## src/rtl/ahb_traffic_gen.sv

```systemverilog
// AHB-lite master traffic generator: programmable write, read and
// write-then-readback passes with address stride, pipelined address/data
// phases, read-data compare and ERROR response handling.
// Hresetn is asserted asynchronously; its release is expected to be
// synchronous to Hclk.
module ahb_traffic_gen #(
    parameter int ADDR_W = 32,
    parameter int DATA_W = 32,
    parameter int CNT_W  = 8
) (
    input  logic              Hclk,
    input  logic              Hresetn,
    input  logic              start,
    input  logic [1:0]        mode,
    input  logic [CNT_W-1:0]  txn_count,
    input  logic [ADDR_W-1:0] base_addr,
    input  logic [ADDR_W-1:0] stride,
    input  logic              Hreadyout,
    input  logic [1:0]        Hresp,
    input  logic [DATA_W-1:0] Hrdata,
    output logic [1:0]        Htrans,
    output logic              Hwrite,
    output logic [ADDR_W-1:0] Haddr,
    output logic [DATA_W-1:0] Hwdata,
    output logic              Hreadyin,
    output logic              busy,
    output logic              done,
    output logic              aborted,
    output logic [CNT_W-1:0]  mismatch_count,
    output logic [CNT_W-1:0]  err_count,
    output logic [ADDR_W-1:0] first_mismatch_addr
);

    typedef enum logic [2:0] {S_IDLE, S_ISSUE, S_DRAIN, S_GAP, S_DONE} state_t;

    localparam logic [1:0] HTRANS_IDLE   = 2'b00;
    localparam logic [1:0] HTRANS_NONSEQ = 2'b10;
    localparam logic [1:0] HRESP_OKAY    = 2'b00;
    localparam logic [1:0] HRESP_ERROR   = 2'b01;
    localparam logic [1:0] MODE_RD       = 2'b01;
    localparam logic [1:0] MODE_WR_RB    = 2'b10;

    state_t            state;
    state_t            state_nxt;

    // sequence configuration, latched at start
    logic [1:0]        mode_r;
    logic [CNT_W-1:0]  cnt_r;
    logic [ADDR_W-1:0] base_r;
    logic [ADDR_W-1:0] stride_r;

    // address phase (p0) and data phase (p1) of the bus pipeline
    logic [CNT_W-1:0]  idx_p0;
    logic [ADDR_W-1:0] addr_p0;
    logic              rd_pass;
    logic              vld_p1;
    logic              write_p1;
    logic [ADDR_W-1:0] addr_p1;

    logic              start_ok;
    logic              accept;
    logic              complete;
    logic              err_first;
    logic              last_addr;
    logic              rd_fail;

    // expected data of a transfer is its address fitted to the data bus
    function automatic logic [DATA_W-1:0] exp_data(input logic [ADDR_W-1:0] a);
        return DATA_W'(a);
    endfunction

    // status counters stick at all-ones instead of wrapping
    function automatic logic [CNT_W-1:0] sat_inc(input logic [CNT_W-1:0] c);
        return (c == {CNT_W{1'b1}}) ? c : c + CNT_W'(1);
    endfunction

    assign start_ok  = (state == S_IDLE) && start;
    assign accept    = (state == S_ISSUE) && Hreadyout;
    assign complete  = vld_p1 && Hreadyout;
    assign err_first = vld_p1 && (Hresp == HRESP_ERROR) && !Hreadyout;
    assign last_addr = (idx_p0 == cnt_r - CNT_W'(1));
    assign rd_fail   = complete && !write_p1 && (Hresp == HRESP_OKAY) &&
                       (Hrdata != exp_data(addr_p1));

    // state register
    always_ff @(posedge Hclk or negedge Hresetn) begin
        if (!Hresetn) state <= S_IDLE;
        else          state <= state_nxt;
    end

    // next-state logic; an ERROR drops straight to DRAIN so the pending
    // address is withdrawn and no further pass is started
    always_comb begin
        state_nxt = state;
        case (state)
            S_IDLE:  if (start) state_nxt = (txn_count == '0) ? S_DONE : S_ISSUE;
            S_ISSUE: if (err_first || (accept && last_addr)) state_nxt = S_DRAIN;
            S_DRAIN: if (complete)
                         state_nxt = (!aborted && (mode_r == MODE_WR_RB) && !rd_pass)
                                     ? S_GAP : S_DONE;
            S_GAP:   state_nxt = S_ISSUE;
            S_DONE:  state_nxt = S_IDLE;
            default: state_nxt = S_IDLE;
        endcase
    end

    // bus and handshake outputs decoded from state and pipeline registers
    always_comb begin
        Htrans   = (state == S_ISSUE) ? HTRANS_NONSEQ : HTRANS_IDLE;
        Hwrite   = (state == S_ISSUE) && !rd_pass;
        Haddr    = addr_p0;
        Hwdata   = (vld_p1 && write_p1) ? exp_data(addr_p1) : '0;
        Hreadyin = 1'b1;
        busy     = (state == S_ISSUE) || (state == S_DRAIN) || (state == S_GAP);
        done     = (state == S_DONE);
    end

    // latch sequence configuration when a start is accepted
    always_ff @(posedge Hclk) begin
        if (start_ok) begin
            mode_r   <= mode;
            cnt_r    <= txn_count;
            base_r   <= base_addr;
            stride_r <= stride;
        end
    end

    // ---- stage p0: address phase, advances when the slave accepts ----
    always_ff @(posedge Hclk or negedge Hresetn) begin
        if (!Hresetn) begin
            addr_p0 <= '0;
            idx_p0  <= '0;
            rd_pass <= 1'b0;
        end else if (start_ok) begin
            addr_p0 <= base_addr;
            idx_p0  <= '0;
            rd_pass <= (mode == MODE_RD);
        end else if (state == S_GAP) begin
            addr_p0 <= base_r;
            idx_p0  <= '0;
            rd_pass <= 1'b1;
        end else if (accept && !last_addr) begin
            addr_p0 <= addr_p0 + stride_r;
            idx_p0  <= idx_p0 + CNT_W'(1);
        end
    end

    // ---- stage p1: data phase valid, opened on accept, closed on completion ----
    always_ff @(posedge Hclk or negedge Hresetn) begin
        if (!Hresetn)      vld_p1 <= 1'b0;
        else if (accept)   vld_p1 <= 1'b1;
        else if (complete) vld_p1 <= 1'b0;
    end

    // data phase payload follows the accepted address
    always_ff @(posedge Hclk) begin
        if (accept) begin
            addr_p1  <= addr_p0;
            write_p1 <= !rd_pass;
        end
    end

    // status: error and read-compare accounting, cleared on start
    always_ff @(posedge Hclk or negedge Hresetn) begin
        if (!Hresetn) begin
            aborted             <= 1'b0;
            mismatch_count      <= '0;
            err_count           <= '0;
            first_mismatch_addr <= '0;
        end else if (start_ok) begin
            aborted             <= 1'b0;
            mismatch_count      <= '0;
            err_count           <= '0;
            first_mismatch_addr <= '0;
        end else begin
            if (err_first) begin
                err_count <= sat_inc(err_count);
                aborted   <= 1'b1;
            end
            if (rd_fail) begin
                mismatch_count <= sat_inc(mismatch_count);
                if (mismatch_count == '0) first_mismatch_addr <= addr_p1;
            end
        end
    end

endmodule

```

## config.mk

```make
export PLATFORM = asap7
export DESIGN_NAME = ahb_traffic_gen
export DESIGN_NICKNAME = d
export VERILOG_FILES = /design/src/rtl/ahb_traffic_gen.sv
export SDC_FILE = /design/constraint.sdc
export NUM_CORES = 1
export LEC_CHECK = 0
export ABC_AREA = 1
export BUFFER_PORTS_ARGS = -buffer_cell BUFx2_ASAP7_75t_R
export CAP_MARGIN = 20
export CORE_ASPECT_RATIO = 1.2
export CORE_UTILIZATION = 35
export CORNER = WC
export CTS_CLUSTER_SIZE = 14
export DETAILED_ROUTE_END_ITERATION = 7
export HOLD_SLACK_MARGIN = 15.0
export PLACE_DENSITY = 0.62
export SLEW_MARGIN = 20
export SYNTH_ARGS = -nofsm -noshare
export SYNTH_HDL_FRONTEND = slang
export SYNTH_SLANG_ARGS = --single-unit
```

## constraint.sdc

```tcl
# times in ps, capacitances in fF
create_clock -name Hclk -period 1260 [get_ports Hclk]
set_input_delay 252 -clock Hclk [delete_from_list [all_inputs] [get_ports Hclk]]
set_output_delay 252 -clock Hclk [all_outputs]
set_load 2 [all_outputs]
```

Word level (Yosys, flattened, before mapping). Cells that the tools add are included.

Register bits: 201. Bits of input ports: 112. Output and inout port bits: 119.

Reduce and logical (&&, ||, !) cells: 36. $add $sub $neg: 5. Multiplexer cells: 29. Equality and inequality tests: 16.

Operator list (number): $mux W32 (7); $mux W8 (9); $add A32 B32 Y32 (1); $ne A32 B32 Y1 (1); $add A8 B1 Y8 const B (3); $eq A8 B8 Y1 const B (2); $logic_not A8 Y1 (2); $mux W3 (5); $logic_and A1 B1 Y1 (14); $pmux W3 S4 (1); $reduce_bool A2 Y1 (5); $eq A8 B8 Y1 (1); $ne A2 B2 Y1 const B (4); $sub A8 B1 Y8 const B (1); $eq A3 B2 Y1 const B (2); $mux W1 (6); $reduce_and A2 Y1 (3); $logic_not A1 Y1 (5); $eq A2 B1 Y1 const B (2); $eq A3 B1 Y1 const B (1); $eq A3 B3 Y1 const B (1); $logic_not A3 Y1 (1); $logic_or A1 B1 Y1 (3); $reduce_and A3 Y1 (1); 5 further kinds (5).

Longest topological paths before layout.
Depth in word-level cells: 7. Depth in mapped cells: 14.

Worst setup path after synthesis. No wires, ideal clock.

Path kind: input to register. Start: input port Hrdata[4]. End: register mismatch_count[3]. Library setup time: 36.7 ps. Slack: 605.9 ps. Stages on the path: 11. Arrival time: 617.4 ps. Cell sequence: XNOR2x2 -> NOR2x1 -> AND3x1 -> AND2x2 -> AND2x2 -> AOI21x1 -> BUFx3 -> NOR2x1 -> BUFx2 -> OAI21x1 -> NAND2x1.

Word-level cells in the longest chain between the ends: 4.

RTL lines: start, declared (line 20) `input logic [DATA_W-1:0] Hrdata,`; $ne A32 B32 Y1 (line 83) `(Hrdata != exp_data(addr_p1));`; $logic_and A1 B1 Y1 (line 82) `assign rd_fail = complete && !write_p1 && (Hresp == HRESP_OKAY) &&`; $reduce_bool A2 Y1 (no source line); $reduce_and A2 Y1 (no source line); end signal, assigned (line 181) `mismatch_count <= sat_inc(mismatch_count);`; end, declared (line 29) `output logic [CNT_W-1:0] mismatch_count,`.

Every way passes these cells. A chain may end at the register's enable or synchronous reset.

Worst setup path in the final report.
Start: register vld_p1. End: register first_mismatch_addr[5].

Word-level cells in the longest chain between the ends: 6.

RTL lines: start, declared (line 56) `logic vld_p1;`; start signal, assigned (line 150) `if (!Hresetn) vld_p1 <= 1'b0;`; start signal, assigned (line 151) `else if (accept) vld_p1 <= 1'b1;`; start signal, assigned (line 152) `else if (complete) vld_p1 <= 1'b0;`; $logic_and A1 B1 Y1 (line 79) `assign complete = vld_p1 && Hreadyout;`; $logic_and A1 B1 Y1 (3 in series) (line 82); $reduce_bool A2 Y1 (no source line); $reduce_and A2 Y1 (no source line); end signal, assigned (line 182) `if (mismatch_count == '0) first_mismatch_addr <= addr_p1;`; end, declared (line 31) `output logic [ADDR_W-1:0] first_mismatch_addr`.

Every way passes these cells.

==> impl_results.md <==
* Status: completed
* Max-slew headroom at 23.38%
* Clock sink count at 201
* Crit path DAT at 881 ps
* Syn Area/Cell at 0.1210 µm²
* Fraction of layout cells with a size suffix above 1 at 23.20%
* Die H at 28.84 µm
* Vias per inst at 6.908
* Routed Antenna Nets at 0
* Clock Latency Late Sink at 125 ps
* CTS H-tree lvls at 1
* DRT Pass-1 Iters at 4
* WP data required at 1344 ps
* Power density over the cells at 1175 nW/µm²
* Unrepaired setup endpoints after global routing: false
* Core ar. at 596.1 µm²
* CTS tree: built
* Max clock buf depth at 3
* Total gr overflow at 0
* Die width at 24.37 µm
* Post-Syn Area at 210.1 µm²
* Syn Inst Count at 1737
* I/O pin count at 231
* Total Routed Length at 5396 µm
* First-pass GRT wire length at 8075 µm
* Post-CTS Hold Fix Bufs at 0
* DR iter-0 viols at 250
* Setup TNS at 0 ps
* Adder-Cell Fraction of Synth Area at 0.2221%
* XOR/XNOR Fraction of Synth Area at 7.251%
* Slew Viols, Final at 0
* All-Layer GR Usage at 9.167%
* Routed length on M4 at 473 µm
* I/O Buffers at 228
* Worst Hold Class: reg -> reg
* Worst-Margin Slew at 245.2 ps
* Most common cell after layout, fill and taps aside: INVx1
* Post-CTS setup buffers at 0
* Commonest non-fill, non-tap cells in the layout: INVx1 (256), BUFx2 (249), NAND2x1 (179)
* DPL Wire Length at 4300 µm
* Routed vias at 15.25k
* Maximum VDD drop at 615.1 µV
* Leakage at 3.290 µW
* Clock transition at path regs at 19 ps
* Power Total at 278.9 µW
* Critical setup path kind: reg -> reg
* Total CTS buffers at 18
* CP Max Fanout at 36
* Fin util at 39.82%
* Tcrit/Tclk final at 63.31%
* Post-cts repair resize count at 0
* Synthesis-to-layout area growth at 12.98%
* Vias in the first global route at 14.53k
* GPL Wtd Cong at 0.6333
* Row count at 99
* Ys async rst share at 46.77%
* Predominant post-synthesis flop cell: DFFHQNx1
* Crit end category: flop
* Largest net degree at the start of global routing at 53
* Compound-gate portion of the synthesized area at 23.61%
* Post-Place Setup Slack at 350.5 ps
* Routed wl M3 at 2697 µm
* Yosys warning total at 1
* F_max at 1254 MHz
* Clk_skew at 12.90 ps
* Layout Nets at 2110
* CTS Root Cell: BUFx8
* Type of origin of the critical path: flop
* Largest family of logic cells by synthesized area: simple AND/OR/NAND/NOR gates
* Die ar. at 702.7 µm²
* Initial Util at 35.25%
* Setup violators final at 0
* Wirelength per Cell at 2.445 µm
* WL M2 at 2042 µm
* Simple-Gate Fraction of Synth Area at 27.65%
* Final Hold Vio Count at 0
* Final WS setup at 462.3 ps
* Synth Register Bits at 201
* DRC Markers at 0
* N_diodes at 0
* Min cycle time layout at 797.7 ps
* Distinct cells, synth at 41
* MaxCap Viol Count at 0
* Post-synthesis sequential area ratio at 31.81%
-- critical path: stages (launching register included) --
cell         delay [ps]
DFFASRHQNx1          91
INVx2               101
AND5x1              101
INVx1                22
AOI21x1              37
BUFx2               112
NAND2x2              96
NAND2x1              35
BUFx2                89
NAND2x1              31
NAND2x1              22
-- through the flow --
| stage | hold slack [ps] | instance area [µm²] | std cells |
|---|---|---|---|
| after CTS | 74.52 | 237.4 | 2207 |
| final | 74.37 | 237.4 | 2207 |
| after global routing | 77.38 | 237.4 | 2207 |
| after floorplan | 71.40 | 214.2 | 1831 |
| after global placement | 73.51 | 230.1 | 2173 |
| after detailed placement | 74.37 | 230.5 | 2175 |
-- state kept, by name, indices dropped and copies added (netlist names) --
name	cells
Haddr	32
addr_p1	32
base_r	32
first_mismatch_addr	32
stride_r	32
cnt_r	8
err_count	8
idx_p0	8
mismatch_count	8
state	3
mode_r	2
aborted	1
rd_pass	1
vld_p1	1
write_p1	1
-- kinds of logic after synthesis --
kind of cell / count (synthesis)
other: 2
AO/OA/AOI/OAI: 464
buffers and inverters: 367
AND/OR/NAND/NOR: 605
flip-flops: 201
adder cells (fa/ha/maj): 3
XOR/XNOR: 95
-- routing by layer --
| layer | GRT usage, % | share of wire, % |
|---|---|---|
| M7 | 0.1107 | 0.13 |
| M6 | 0 | 0 |
| M5 | 2.020 | 3.3 |
| M4 | 1.896 | 8.8 |
| M3 | 19.43 | 50 |
| M2 | 21.03 | 38 |
-- final timing paths --
check	cells after the start	startpoint	to	slack, ps
worst max-delay path	10	vld_p1$_DFFE_PN0P_	first_mismatch_addr[5]$_DFFE_PN0P_	462
worst min-delay path	1	base_r[10]$_DFFE_PP_	base_r[10]$_DFFE_PP_	74
worst max register to register	10	vld_p1$_DFFE_PN0P_	first_mismatch_addr[5]$_DFFE_PN0P_	462
worst min register to register	1	base_r[10]$_DFFE_PP_	base_r[10]$_DFFE_PP_	74
max in group asynchronous	2	Hresetn	first_mismatch_addr[4]$_DFFE_PN0P_	905
min in group asynchronous	1	Hresetn	Haddr[24]$_DFFE_PN0P_	164
-- Yosys cell counts (45+ instances only) --
cell         count  share of area, %
AO21x1         154               6.4
INVx1          261               5.4
XOR2x2          62               4.7
DFFASRHQNx1     94                17
AND2x2          45               1.9
DFFHQNx1       107                15
OAI21x1        165               9.2
AOI21x1        120               6.7
BUFx2           91               3.2
NAND2x1        179               7.5
NOR2x1         164               6.8
AND3x1         133               5.5
-- power breakdown --
| group | leakage (µW) | switching, µW | total, µW | internal [µW] |
|---|---|---|---|---|
| Combinational | 2.66 | 6.54 | 14.6 | 5.38 |
| Sequential | 0.496 | 0 | 124 | 123 |
| Clock | 0.137 | 58.5 | 141 | 81.9 |
-- cell type report --
class | instances | area, µm²
clock buffer | 31 | 6.532
multi-input combinational | 1167 | 123.4
timing repair buffer | 248 | 18.52
clock inverter | 1 | 0.3499
fill | 3040 | 358.8
tie | 96 | 4.199
sequential | 201 | 66.83
inverter | 265 | 11.77
tap | 198 | 5.774
Power figures use the tool's default switching activity.
